==> src/rtl/qwiregmst.sv <==
// Single-outstanding command master driving a BRAM-style register bus.
// Out-of-range commands are answered locally with an error and counted.
module qwiregmst #(
    parameter int unsigned REGCNT = 2,
    parameter int unsigned AWID   = 9,
    parameter int unsigned DWID   = 32,
    parameter int unsigned RDLAT  = 1,
    localparam int unsigned BW    = DWID / 8
) (
    input  logic            reg_clk_i,
    input  logic            sys_rst_ni,
    input  logic            cmd_valid_i,
    output logic            cmd_ready_o,
    input  logic            cmd_wr_i,
    input  logic [AWID-1:0] cmd_addr_i,
    input  logic [DWID-1:0] cmd_wdata_i,
    input  logic [BW-1:0]   cmd_be_i,
    output logic            rsp_valid_o,
    input  logic            rsp_ready_i,
    output logic            rsp_wr_o,
    output logic            rsp_err_o,
    output logic [DWID-1:0] rsp_rdata_o,
    output logic            reg_ce_o,
    output logic [BW-1:0]   reg_we_o,
    output logic [AWID-1:0] reg_addr_o,
    output logic [DWID-1:0] reg_wrd_o,
    input  logic [DWID-1:0] reg_rdd_i,
    output logic [7:0]      err_cnt_o
);

    typedef enum logic [1:0] {StIdle, StIssue, StRdwait, StResp} state_e;

    state_e          state_q, state_d;
    logic            rdy_q;
    logic            wr_q, wr_d;
    logic [BW-1:0]   be_q, be_d;
    logic [AWID-1:0] addr_q, addr_d;
    logic [DWID-1:0] wrd_q, wrd_d;
    logic [2:0]      cnt_q, cnt_d;
    logic            rsp_wr_q, rsp_wr_d;
    logic            rsp_err_q, rsp_err_d;
    logic [DWID-1:0] rsp_rdata_q, rsp_rdata_d;
    logic [7:0]      err_cnt_q, err_cnt_d;
    logic            bad_addr;

    assign bad_addr = 32'(cmd_addr_i) >= REGCNT;

    always_comb begin
        state_d     = state_q;
        wr_d        = wr_q;
        be_d        = be_q;
        addr_d      = addr_q;
        wrd_d       = wrd_q;
        cnt_d       = cnt_q;
        rsp_wr_d    = rsp_wr_q;
        rsp_err_d   = rsp_err_q;
        rsp_rdata_d = rsp_rdata_q;
        err_cnt_d   = err_cnt_q;
        unique case (state_q)
            StIdle: begin
                if (cmd_valid_i && rdy_q) begin
                    wr_d = cmd_wr_i;
                    if (bad_addr) begin
                        rsp_wr_d    = cmd_wr_i;
                        rsp_err_d   = 1'b1;
                        rsp_rdata_d = '0;
                        if (err_cnt_q != 8'hFF) begin
                            err_cnt_d = err_cnt_q + 8'd1;
                        end
                        state_d = StResp;
                    end else begin
                        // Bus-side address/data only move for commands that reach the bus
                        be_d    = cmd_be_i;
                        addr_d  = cmd_addr_i;
                        wrd_d   = cmd_wdata_i;
                        state_d = StIssue;
                    end
                end
            end
            StIssue: begin
                if (wr_q) begin
                    rsp_wr_d    = 1'b1;
                    rsp_err_d   = 1'b0;
                    rsp_rdata_d = '0;
                    state_d     = StResp;
                end else begin
                    cnt_d   = 3'(RDLAT - 1);
                    state_d = StRdwait;
                end
            end
            StRdwait: begin
                if (cnt_q == 3'd0) begin
                    rsp_wr_d    = 1'b0;
                    rsp_err_d   = 1'b0;
                    rsp_rdata_d = reg_rdd_i;
                    state_d     = StResp;
                end else begin
                    cnt_d = cnt_q - 3'd1;
                end
            end
            StResp: begin
                if (rsp_ready_i) begin
                    state_d = StIdle;
                end
            end
            default: state_d = StIdle;
        endcase
    end

    always_ff @(posedge reg_clk_i or negedge sys_rst_ni) begin
        if (!sys_rst_ni) begin
            state_q     <= StIdle;
            rdy_q       <= 1'b0;
            wr_q        <= 1'b0;
            be_q        <= '0;
            addr_q      <= '0;
            wrd_q       <= '0;
            cnt_q       <= '0;
            rsp_wr_q    <= 1'b0;
            rsp_err_q   <= 1'b0;
            rsp_rdata_q <= '0;
            err_cnt_q   <= '0;
        end else begin
            state_q     <= state_d;
            rdy_q       <= 1'b1;
            wr_q        <= wr_d;
            be_q        <= be_d;
            addr_q      <= addr_d;
            wrd_q       <= wrd_d;
            cnt_q       <= cnt_d;
            rsp_wr_q    <= rsp_wr_d;
            rsp_err_q   <= rsp_err_d;
            rsp_rdata_q <= rsp_rdata_d;
            err_cnt_q   <= err_cnt_d;
        end
    end

    // rdy_q keeps cmd_ready low during reset and until the first clock after release
    assign cmd_ready_o = rdy_q && (state_q == StIdle);
    assign rsp_valid_o = (state_q == StResp);
    assign rsp_wr_o    = rsp_wr_q;
    assign rsp_err_o   = rsp_err_q;
    assign rsp_rdata_o = rsp_rdata_q;
    assign reg_ce_o    = (state_q == StIssue);
    assign reg_we_o    = (state_q == StIssue && wr_q) ? be_q : '0;
    assign reg_addr_o  = addr_q;
    assign reg_wrd_o   = wrd_q;
    assign err_cnt_o   = err_cnt_q;

endmodule

==> config.mk <==
export PLATFORM = ihp-sg13g2
export DESIGN_NAME = qwiregmst
export DESIGN_NICKNAME = d
export VERILOG_FILES = /design/src/rtl/qwiregmst.sv
export SDC_FILE = /design/constraint.sdc
export NUM_CORES = 1
export LEC_CHECK = 0
export ABC_AREA = 1
export BUFFER_PORTS_ARGS = -buffer_cell sg13g2_buf_2
export CELL_PAD_IN_SITES_DETAIL_PLACEMENT = 1
export CELL_PAD_IN_SITES_GLOBAL_PLACEMENT = 2
export CORE_ASPECT_RATIO = 0.6
export CORE_UTILIZATION = 32
export CTS_CLUSTER_SIZE = 6
export DETAILED_ROUTE_END_ITERATION = 6
export PLACE_DENSITY = 0.77
export SLEW_MARGIN = 25
export SYNTH_ARGS = -nofsm -noshare
export SYNTH_HDL_FRONTEND = slang
export SYNTH_SLANG_ARGS = --single-unit
==> constraint.sdc <==
create_clock -name reg_clk_i -period 1.3 [get_ports reg_clk_i]
set_clock_uncertainty 0.2 [all_clocks]
set_input_delay 0.26 -clock reg_clk_i [delete_from_list [all_inputs] [get_ports reg_clk_i]]
set_output_delay 0.26 -clock reg_clk_i [all_outputs]
set_load 0.02 [all_outputs]
## Word-level counts from Yosys, hierarchy flattened

Index checks and enable logic that the tools add are counted.

- Register bits: 94
- Input port bits: 82
- Logic and storage cells: 63

- Add/sub/neg operators: 2
- Order comparisons: 1
- Equality and inequality tests: 11
- Multiplexer cells: 24
- Bitwise logic cells: 1
- Reduce and logical (&&, ||, !) cells: 13

Operators with widths:

| cell | number |
|---|---|
| 32-bit 2-to-1 mux | 4 |
| 32-bit one-hot mux with 3 select lines | 1 |
| 2-bit inequality test (second input constant) | 5 |
| 9-bit by 2-bit greater-or-equal comparator with 1-bit output (second input constant) | 1 |
| 3-bit AND reduction | 3 |
| 8-bit by 1-bit adder with 8-bit output (second input constant) | 1 |
| 1-bit 2-to-1 mux | 8 |
| 2-bit 2-to-1 mux | 4 |
| 8-bit inequality test (second input constant) | 1 |
| 2-bit one-hot mux with 4 select lines | 1 |
| 3-bit 2-to-1 mux | 2 |
| 1-bit one-hot mux with 3 select lines | 2 |
| 3-bit one-hot mux with 2 select lines | 1 |
| 5-bit AND reduction | 1 |
| 2-bit equality test (second input constant) | 2 |
| 4-bit 2-to-1 mux | 1 |
| 2-bit by 1-bit inequality test with 1-bit output (second input constant) | 2 |
| 4-bit AND reduction | 1 |
| 1-bit logical AND | 3 |
| 3-bit zero test | 1 |
| 3-bit nonzero test | 1 |
| 3-bit by 1-bit subtractor with 3-bit output (second input constant) | 1 |
| 2-bit by 1-bit equality test with 1-bit output (second input constant) | 1 |
| 2-bit zero test | 1 |
| 3 further kinds | 3 |

## Logic depth before layout (Yosys ltp)

Gate-level depths: netlist of run 1.

- Depth after elaboration: 4
- Gate-level depth with buffers: 9
- Mapped depth without buffers: 8

## Worst setup path after synthesis of run 1

No wires, ideal clock.

- Path type: reg-to-reg
- Start point: reg err_cnt_q[0] (netlist: err_cnt_o[0])
- End point: reg err_cnt_q[5] (netlist: err_cnt_o[5])
- Arrival: 0.973 ns
- Required time: 0.983 ns
- Path slack: 0.009 ns
- Cell stages (with the launch flop): 7
- Path buffers: 0
- Cell sequence: dfrbpq_1 > nand2_2 > nor3_2 > nand4_1 > nand2_2 > nand2_1 > nand2_1

- Longest elaborated chain between the ends: 2

Ends and longest elaborated chain:

| item | line | text |
|---|---|---|
| from (decl) | 43 | `logic [7:0] err_cnt_q, err_cnt_d;` |
| from (signal assigned) | 134 | `err_cnt_q <= err_cnt_d;` |
| branches (longest 2 deep; another with 8-bit by 1-bit adder with 8-bit output) | n/a |  |

Parallel ways; which one is timed is not known.
A chain may end at the register's enable or synchronous reset.

## Worst setup path in the final report of run 1

- Start point: reg state_q[0]
- End point: out reg_we_o[2]

- Longest elaborated chain between the ends: 3

Ends and longest elaborated chain:

| item | line | text |
|---|---|---|
| from (decl) | 33 | `state_e state_q, state_d;` |
| from (signal assigned) | 112 | `state_q <= StIdle;` |
| from (signal assigned) | 124 | `state_q <= state_d;` |
| 2-bit by 1-bit equality test with 1-bit output | 145 | `assign reg_we_o = (state_q == StIssue && wr_q) ? be_q : '0;` |
| 1-bit logical AND | 145 |  |
| 4-bit 2-to-1 mux | 145 |  |
| to (decl) | 24 | `output logic [BW-1:0] reg_we_o,` |

Every way passes these cells.

==> run_results.csv, run 1 <==
group,metric,value,unit
synth,synth-compound-area-share,0.0155,
clock_tree,clk_pin_slew,30,ps
placement,gp_congestion,0.543,
detailed_routing,via_per_inst,5.32,
worst_setup_path,reg2reg_depth,8,
clock_tree,clockRootBuffer,"buf_8",
clock_tree,cts_buffers,17,
placement,place_hpwl,15.9,mm
cells_and_area,fin_area,11700,um^2
worst_setup_path,crit_chain,"inv_2, nor3_2, inv_2, nor2b_1, buf_2",
synth,synthTopCellsByArea,"dfrbpq_1, nand2_1, mux2_1, nor2b_1, nand3_1",
grt,use_metal2,0.201,
worst_setup_path,worstPathRequired,840,ps
worst_setup_path,critPathArrivalTime,900,ps
power,leakagePower,709,nW
floorplanning,coreArea,22300,um^2
grt,grt-ovfl-total,0,
sta,setup_violations,8,
detailed_routing,drt-initial-drc-count,183,
sta,slew_viol_final,0,
job,drv_cap,0,
worst_setup_path,crit_fanout,5,
clock_tree,insertion_delay,290,ps
grt,metal3_usage,0.115,
grt,antenna_found_initial,0,
detailed_routing,drt_wl_total,20.8,mm
cells_and_area,fill_cells,1410,
worst_setup_path,path_class,"flop to primary output",
synth,synth.most_common_cell,"nand2_1",
floorplanning,taps,0,
power,peakVddDrop,25100,uV
synth,yosys.area.top_type,"dfrbpq_1",
floorplanning,io_pins,172,
floorplanning,start_util,0.335,
clock_tree,cts_tree,"done",
synth,synth_nets,477,
synth,synth_common_cells,"nand2_1, dfrbpq_1, nor2b_1, nand3_1, mux2_1",
floorplanning,dieHeight,153,um
hold_path,hp-class,"primary input to flop",
floorplanning,rows,30,
synth,synth.area.mux_share,0.0899,
grt,grt_most_used_layer,"Metal2",
cells_and_area,final-seq-area,4610,um^2
clock_tree,htree_num_levels,4,
sta,drv_fanout,1,
worst_setup_path,cp_slowest_stage_delay,210,ps
sta,worst_slack,-63.2,ps
worst_setup_path,cpMostUsedCell,"inv_2",
floorplanning,die_width,232,um
sta,max_freq,734,MHz
sta,rsz0062_at_grt,"true",
grt,grt.metal4_usage,0,
sta,min_period,1360,ps
synth,synth_comb_area_leader,"simple AND/OR/NAND/NOR gates",
detailed_routing,vias,3717,
synth,synth_xor_area_frac,0.00777,
sta,hold_violations,0,
synth,yosysTopAreaCellShare,0.617,
cells_and_area,areaGrowthSynthToFinish,56.4,%
grt,grt_pass1_wl,30.9,mm
clock_tree,cts_max_path_buffers,2,
status,violations,"fanout limit, setup timing",
synth,synth.ff_latch_count,94,
cells_and_area,nets,781,
detailed_routing,route.detailed.drc,0,
cells_and_area,drive_gt1_frac,0.398,
synth,yosys_warnings,1,
sta,slew_headroom,0.897,
hold_path,hold_depth,4,
power,power_density,891,nW/um^2
cells_and_area,antenna_cells,0,
synth,synth.distinct_cells,22,
cells_and_area,multiInputGateArea,2670,um^2
sta,worstMarginPinSlew,259,ps
worst_setup_path,cp-start-kind,"flop",
sta,hold_slack,6.82,ps
status,status,"complete, but fails checks",
floorplanning,die_area,35600,um^2
synth,synthCells,395,
worst_setup_path,end_kind,"primary output",
clock_tree,cts_sinks,94,
synth,syn_area,7470,um^2
grt,grt_max_degree,17,
detailed_routing,ant_nets,0,
sta,min_period_over_period,1.05,
placement,placed_cell_area,9610,um^2
detailed_routing,first_pass_iters,5,
detailed_routing,routedWlPerCell,29.8,um
synth,synthSimpleGateAreaFrac,0.232,
synth,synth_seq_area_share,0.617,
worst_setup_path,cpMaxStageDelayCell,"dfrbpq_2",
grt,groute.usage.overall,0.0765,
synth,yosys_most_used_dff,"dfrbpq_1",
grt,grt_pass1_vias,4127,
placement,portBuffers,171,
synth,syn_avg_cell_area,18.9,um^2
registers in the layout, summed over array words and instances, names as in the netlist:
name         cells
wr_q             1
rdy_q            1
rsp_err_o        1
rsp_wr_o         1
reg_wrd_o       32
be_q             4
err_cnt_o        8
reg_addr_o       9
state_q          2
cnt_q            3
rsp_rdata_o     32
layout by cell type (no fill, tap or decap), drive strengths merged:
cell         instances
a21o                 2
nand4                1
xor2                 3
nor2b               46
tiehi                1
dlygate4sd3         52
dfrbpq              94
nor3                 4
nand3               40
o21ai                7
a21oi                3
mux2                37
buf                267
xnor2                1
inv                 23
nor2                15
nand2b               1
nand2              102
repair_timing:
item                       in CTS  in global routing
pin swaps                       5                 18
setup buffers                   9                  9
hold endpoints to repair       49                  3
resized for setup              15                 40
hold buffers                   49                  3
setup endpoints to repair      30                 83
kinds of logic (layout without fill, tap and decap cells):
| family | Yosys count | after routing |
|---|---|---|
| and+or+nand+nor | 209 | 209 |
| DFF | 94 | 94 |
| buffers and inverters | 38 | 342 |
| muxes | 37 | 37 |
| AOI/OAI and AO/OA | 12 | 12 |
| xor gates and xnor gates | 4 | 4 |
| other | 1 | 1 |
area by class of cell:
cell class | instances | share of cell area
inverters | 21 | 0.0106
flip-flops and latches | 94 | 0.395
repair buffers | 302 | 0.301
multi-input cells | 262 | 0.228
clock inverters | 2 | 0.000932
tie cells | 1 | 0.000621
clock buffers | 17 | 0.0642
power breakdown:
part | internal, mW | switching (mW)
Clock | 1.85 | 0.887
Sequential | 4.49 | 0.155
Combinational | 1.51 | 1.51
Total | 7.85 | 2.55
path summary, 6_finish.rpt:
kind | start | to | slack [ps]
worst max-delay path | state_q[0] | reg_we_o[2] | -60
worst min-delay path | reg_rdd_i[16] | rsp_rdata_o[16] | 7
worst max register to register | state_q[1] | err_cnt_o[0] | -20
worst min register to register | cnt_q[2] | cnt_q[2] | 70
max in group asynchronous | sys_rst_ni | err_cnt_o[7] | 510
min in group asynchronous | sys_rst_ni | err_cnt_o[1] | 60
stage by stage:
stage | TNS, ps | utilization | instances | worst slack (ps) | power [mW]
after floorplan | 0 | - | 395 | 9.18 | 5.82
after global placement | -538 | 0.430 | 609 | -27.5 | 6.93
after detailed placement | -3770 | 0.431 | 610 | -283 | 7.01
after CTS | -178 | 0.507 | 687 | -48.8 | 10.1
after global routing | -2120 | 0.523 | 699 | -129 | 10.9
final | -280 | 0.523 | 699 | -63.2 | 10.4
critical path, delay by kind of cell (launching register included):
| family | cells | cell delay [ps] |
|---|---|---|
| AND/OR/NAND/NOR | 2 | 150 |
| buffers and inverters | 3 | 260 |
| flip-flops | 1 | 210 |
routing by layer:
| layer | up-vias | wire [um] |
|---|---|---|
| Metal1 | 1959 | - |
| Metal2 | 1729 | 12200 |
| Metal3 | 29 | 8480 |
| Metal4 | 0 | 123 |
| Metal5 | - | 0 |
No activity file was read; power rests on OpenSTA's default activity.
==> run 2, diff against run 1 <==
- CORE_UTILIZATION: 32 -> 35
- CTS_CLUSTER_SIZE: 6 -> default
- HOLD_SLACK_MARGIN: default -> 0.08
- PLACE_DENSITY: 0.77 -> 0.84
- clock period: 1.3 -> 1.63 ns (I/O delays scaled with it)
==> run_results.csv, run 2 (same netlist as run 1, synthesis figures left out) <==
group,metric,value,unit
worst_setup_path,cp_slowest_stage_delay,220,ps
worst_setup_path,crit_buf_inv,3,
grt,grt_pass1_vias,4127,
grt,grt_pass1_wl,31.0,mm
sta,setup_violations,0,
sta,hold_slack,81.9,ps
power,leakagePower,620,nW
clock_tree,cts_buffers,17,
cells_and_area,areaGrowthSynthToFinish,49.1,%
detailed_routing,wl_metal2,11.8,mm
cells_and_area,fill_cells,1338,
floorplanning,die_area,33100,um^2
detailed_routing,route.detailed.drc,0,
cells_and_area,stdcell_count,689,
cells_and_area,utilization,0.540,
floorplanning,die_width,224,um
worst_setup_path,reg2reg_depth,10,
cells_and_area,antenna_cells,0,
worst_setup_path,worstPathRequired,1100,ps
power,peakVddDrop,15000,uV
detailed_routing,via_per_inst,5.27,
worst_setup_path,startpoint,"state_q[0]",
status,status,"complete, but fails checks",
sta,drv_fanout,1,
power,p_sw_frac,0.246,
worst_setup_path,crit_chain,"inv_1, nor3_2, inv_2, nor2b_1, buf_2",
worst_setup_path,cp.depth,5,
status,violations,"fanout limit",
worst_setup_path,cp-start-kind,"flop",
grt,antenna_found_initial,0,
floorplanning,start_util,0.362,
floorplanning,taps,0,
worst_setup_path,critPathArrivalTime,970,ps
detailed_routing,vias,3632,
sta,timing.setup.tns,0,ps
worst_setup_path,rrSetupSlack,150,ps
cells_and_area,final_common_cell,"buf_2",
sta,worst_slack,131,ps
worst_setup_path,worstSetupEndpoint,"reg_we_o[3]",
sta,slew_headroom,0.899,
placement,portBuffers,171,
floorplanning,rows,29,
grt,grt-ovfl-total,0,
worst_setup_path,reg2reg_from,"state_q[1]",
clock_tree,insertion_delay,290,ps
clock_tree,cts_sinks,94,
worst_setup_path,r2r-end,"rsp_rdata_o[11]",
cells_and_area,drive_gt1_frac,0.312,
power,pwr-share-clk,0.283,
floorplanning,io_pins,172,
cells_and_area,final_cell_mix,"buf_2, nand2_1, dfrbpq_1",
sta,min_period_over_period,0.919,
power,p_int,5.75,mW
worst_setup_path,end_kind,"primary output",
clock_tree,clk_pin_slew,30,ps
power,seqPwrFrac,0.488,
sta,min_period,1500,ps
power,combinationalPowerShare,0.229,
cells_and_area,nets,771,
detailed_routing,routedWlPerCell,29.9,um
placement,gp_congestion,0.541,
sta,worstMarginPinSlew,254,ps
clock_tree,cts_max_path_buffers,2,
detailed_routing,first_pass_iters,6,
clock_tree,cts_tree,"done",
floorplanning,coreArea,20600,um^2
clock_tree,htree_num_levels,4,
job,drv_cap,0,
floorplanning,dieHeight,148,um
detailed_routing,drt-initial-drc-count,148,
power,p_switching,1.87,mW
sta,max_freq,667,MHz
sta,hold_violations,0,
placement,dp.cells,606,
worst_setup_path,crit_fanout,5,
worst_setup_path,crit_family,"buffers and inverters",
placement,place_hpwl,15.5,mm
grt,grt_max_degree,17,
hold_path,hp-class,"flop to flop",
detailed_routing,ant_nets,0,
clock_tree,clockRootBuffer,"buf_8",
worst_setup_path,cpMaxStageDelayCell,"dfrbpq_1",
power,power_density,684,nW/um^2
worst_setup_path,path_class,"flop to primary output",
grt,groute.usage.overall,0.0831,
placement,place_ws,102,ps
detailed_routing,drt_wl_total,20.6,mm
sta,slew_viol_final,0,
detailed_routing,wl_metal4,128,um
detailed_routing,wl_metal3,8.69,mm
==> run 2: changes by cell type in the layout (fill, tap and decap cells not counted), sizes merged <==
cell and delta:
buf -21, dlygate4sd3 +11
==> run 2: through the flow <==
step                      cell area [um^2]  total power [mW]
final                                11100              7.62
after global routing                 11100              7.98
after CTS                            11100              7.67
after detailed placement              9330              5.41
after global placement                9330              5.35
after floorplan                       7470              4.64
==> run 2: metal layers <==
metal | GRT usage | vias to the layer above | share of wire
Metal2 | 0.217 | 1671 | 0.57
Metal4 | 0 | 0 | 0.0062
Metal1 | - | 1940 | -
Metal5 | 0 | - | 0
Metal3 | 0.127 | 21 | 0.42
==> run 2: layout make-up <==
| type | instances | area (um^2) | share of cell area |
|---|---|---|---|
| Multi-Input combinational cell | 262 | 2580 | 0.232 |
| Clock inverter | 2 | 10.9 | 0.000978 |
| Sequential cell | 94 | 4600 | 0.414 |
| Clock buffer | 17 | 749 | 0.0673 |
| Timing Repair Buffer | 292 | 3060 | 0.275 |
| Tie cell | 1 | 7.26 | 0.000652 |
| Inverter | 21 | 116 | 0.0104 |
==> run 2: worst reg2reg max path, stage by stage (launching register included) <==
cell and delay (ps):
dfrbpq_1 240, inv_1 70, nor2_1 120, nand2_1 170, nand2_2 80, nor2_2 50
nand2_2 60, buf_4 120, buf_2 130, nand2_1 70, nand2_1 40
==> run 2: power groups by stage <==
stage	Combinational (mW)	Sequential (mW)	Clock [mW]
final	1.74	3.72	2.16
after global routing	1.95	3.75	2.28
after CTS	1.76	3.72	2.19
after detailed placement	1.66	3.75	0
after global placement	1.61	3.74	0
after floorplan	0.781	3.86	0
==> run 2: worst min path at each step <==
stage,startpoint,cells after the start,endpoint,slack (ps)
6_report,cnt_q[2],2,cnt_q[2],80
5_1_grt,reg_rdd_i[28],4,rsp_rdata_o[28],80
4_1_cts,reg_rdd_i[30],4,rsp_rdata_o[30],80
3_5_place_dp,reg_addr_o[3],1,reg_addr_o[3],70
3_3_place_gp,cnt_q[2],2,cnt_q[2],60
2_1_floorplan,cnt_q[2],2,cnt_q[2],50
==> run 2: timing repair <==
action	in CTS	in global routing
hold endpoints to repair	62	1
setup buffers	0	1
setup endpoints to repair	0	4
hold buffers	62	1
resized for setup	0	2
==> run 3, diff against run 2 <==
- CELL_PAD_IN_SITES_DETAIL_PLACEMENT: 1 -> default
- CELL_PAD_IN_SITES_GLOBAL_PLACEMENT: 2 -> default
- CORE_UTILIZATION: 35 -> 55
- CTS_BUF_LIST: default -> sg13g2_buf_8
- MAX_ROUTING_LAYER: default -> Metal4
- PLACE_DENSITY: 0.84 -> 0.85
==> run_results.csv, run 3 (same netlist as run 1, synthesis figures left out) <==
group,metric,value,unit
sta,min_period_over_period,0.935,
clock_tree,cts_sinks,94,
sta,max_freq,656,MHz
cells_and_area,final_cell_mix,"buf_2, nand2_1, dfrbpq_1",
cells_and_area,utilization,0.764,
floorplanning,io_pins,172,
power,seqPwrFrac,0.559,
power,pwr-share-clk,0.201,
detailed_routing,route.detailed.drc,0,
grt,grt-ovfl-total,0,
worst_setup_path,worstSetupEndpoint,"reg_we_o[0]",
detailed_routing,drt-initial-drc-count,192,
worst_setup_path,rrSetupSlack,120,ps
floorplanning,die_area,23200,um^2
worst_setup_path,cp_slowest_stage_delay,230,ps
worst_setup_path,crit_chain,"inv_1, nor3_1, inv_1, nor2b_1, buf_2",
clock_tree,hold_buffers,8,
floorplanning,taps,0,
detailed_routing,ant_nets,0,
clock_tree,cts_tree,"done",
detailed_routing,routed.top_layer,"Metal4",
worst_setup_path,reg2reg_from,"state_q[1]",
sta,hold_slack,85.6,ps
placement,placed_cell_area,9270,um^2
clock_tree,htree_num_levels,4,
detailed_routing,wl_metal3,7.86,mm
sta,hold_violations,0,
sta,drv_fanout,1,
floorplanning,rows,23,
floorplanning,die_width,185,um
worst_setup_path,end_kind,"primary output",
cells_and_area,nets,715,
floorplanning,start_util,0.574,
floorplanning,dieHeight,125,um
cells_and_area,antenna_cells,0,
worst_setup_path,cp-start-kind,"flop",
worst_setup_path,path_class,"flop to primary output",
clock_tree,clockRootBuffer,"buf_8",
worst_setup_path,cp.depth,5,
grt,grt_pass1_wl,26.5,mm
clock_tree,cts_max_path_buffers,2,
detailed_routing,vias,3525,
sta,slew_headroom,0.883,
sta,rsz0062_at_grt,"false",
grt,antenna_found_initial,0,
detailed_routing,first_pass_iters,4,
floorplanning,coreArea,13000,um^2
sta,slew_viol_final,0,
power,p_switching,1.71,mW
hold_path,hp-class,"flop to flop",
clock_tree,post-cts-setup-buffer-count,0,
detailed_routing,routedWlPerCell,29.0,um
cells_and_area,areaGrowthSynthToFinish,33.2,%
worst_setup_path,cpMaxStageDelayCell,"dfrbpq_1",
sta,min_period,1520,ps
power,p_int,4.94,mW
clock_tree,cts_resized,0,
worst_setup_path,critPathArrivalTime,1000,ps
cells_and_area,drive_gt1_frac,0.329,
grt,grt_max_degree,17,
clock_tree,insertion_delay,230,ps
power,p_sw_frac,0.257,
clock_tree,cts_buffers,17,
detailed_routing,wl_metal4,258,um
worst_setup_path,cpMostUsedCell,"inv_1",
worst_setup_path,startpoint,"state_q[0]",
status,status,"complete, but fails checks",
cells_and_area,fin_area,9940,um^2
power,combinationalPowerShare,0.239,
sta,worstMarginPinSlew,293,ps
placement,place_ws,76.8,ps
grt,grt_pass1_vias,3736,
placement,gp_congestion,0.705,
power,leakagePower,266,nW
worst_setup_path,reg2reg_depth,7,
detailed_routing,wl_metal2,10.2,mm
worst_setup_path,r2r-end,"err_cnt_o[3]",
placement,place_hpwl,14.2,mm
worst_setup_path,crit_family,"buffers and inverters",
worst_setup_path,crit_buf_inv,3,
detailed_routing,drt_wl_total,18.3,mm
worst_setup_path,crit_fanout,5,
detailed_routing,via_per_inst,5.57,
cells_and_area,final_common_cell,"buf_2",
cells_and_area,fill_cells,549,
power,peakVddDrop,5900,uV
power,power_density,668,nW/um^2
worst_setup_path,worstPathRequired,1100,ps
sta,timing.setup.tns,0,ps
clock_tree,clk_pin_slew,30,ps
placement,portBuffers,171,
status,violations,"fanout limit",
sta,worst_slack,105,ps
sta,setup_violations,0,
grt,groute.usage.overall,0.140,
job,drv_cap,0,
run 3: cell types whose count changed in the layout (fill, tap and decap cells not counted), moves of 4 or more:
cell / change
buf_1: -4
buf_16: -16
buf_2: -5
buf_8: +17
dlygate4sd3_1: -47
run 3: final cells by class:
| class | count | area (um^2) | area share |
|---|---|---|---|
| Sequential cell | 94 | 4600 | 0.463 |
| Multi-Input combinational cell | 262 | 2570 | 0.259 |
| Timing Repair Buffer | 236 | 2230 | 0.224 |
| Clock buffer | 17 | 401 | 0.0403 |
| Inverter | 21 | 114 | 0.0115 |
| Clock inverter | 2 | 10.9 | 0.00109 |
| Tie cell | 1 | 7.26 | 0.000730 |
run 3: worst min path at each step:
stage	from	end	slack, ps	cells after the start
floorplan	cnt_q[2]	cnt_q[2]	50	2
global placement	reg_addr_o[5]	reg_addr_o[5]	60	1
detailed placement	cnt_q[2]	cnt_q[2]	60	2
CTS	cmd_be_i[2]	be_q[2]	80	2
global route	cmd_wdata_i[15]	reg_wrd_o[15]	80	2
finish	reg_addr_o[8]	reg_addr_o[8]	90	1
run 3: routing by layer:
metal	global-route usage	vias to the layer above
Metal3	0.159	55
Metal2	0.256	1651
Metal1	-	1819
Metal5	-	-
Metal4	0	0
run 3: power groups by stage:
stage / Combinational (mW) / Clock (mW) / Sequential, mW
global route: 1.75 / 1.43 / 3.74
floorplan: 0.781 / 0 / 3.86
CTS: 1.57 / 1.34 / 3.72
global placement: 1.51 / 0 / 3.73
detailed placement: 1.56 / 0 / 3.74
finish: 1.59 / 1.34 / 3.72
run 3: through the flow:
stage | instances | total power [mW]
floorplan | 395 | 4.64
global placement | 598 | 5.24
finish | 633 | 6.64
detailed placement | 598 | 5.30
CTS | 625 | 6.62
global route | 633 | 6.92
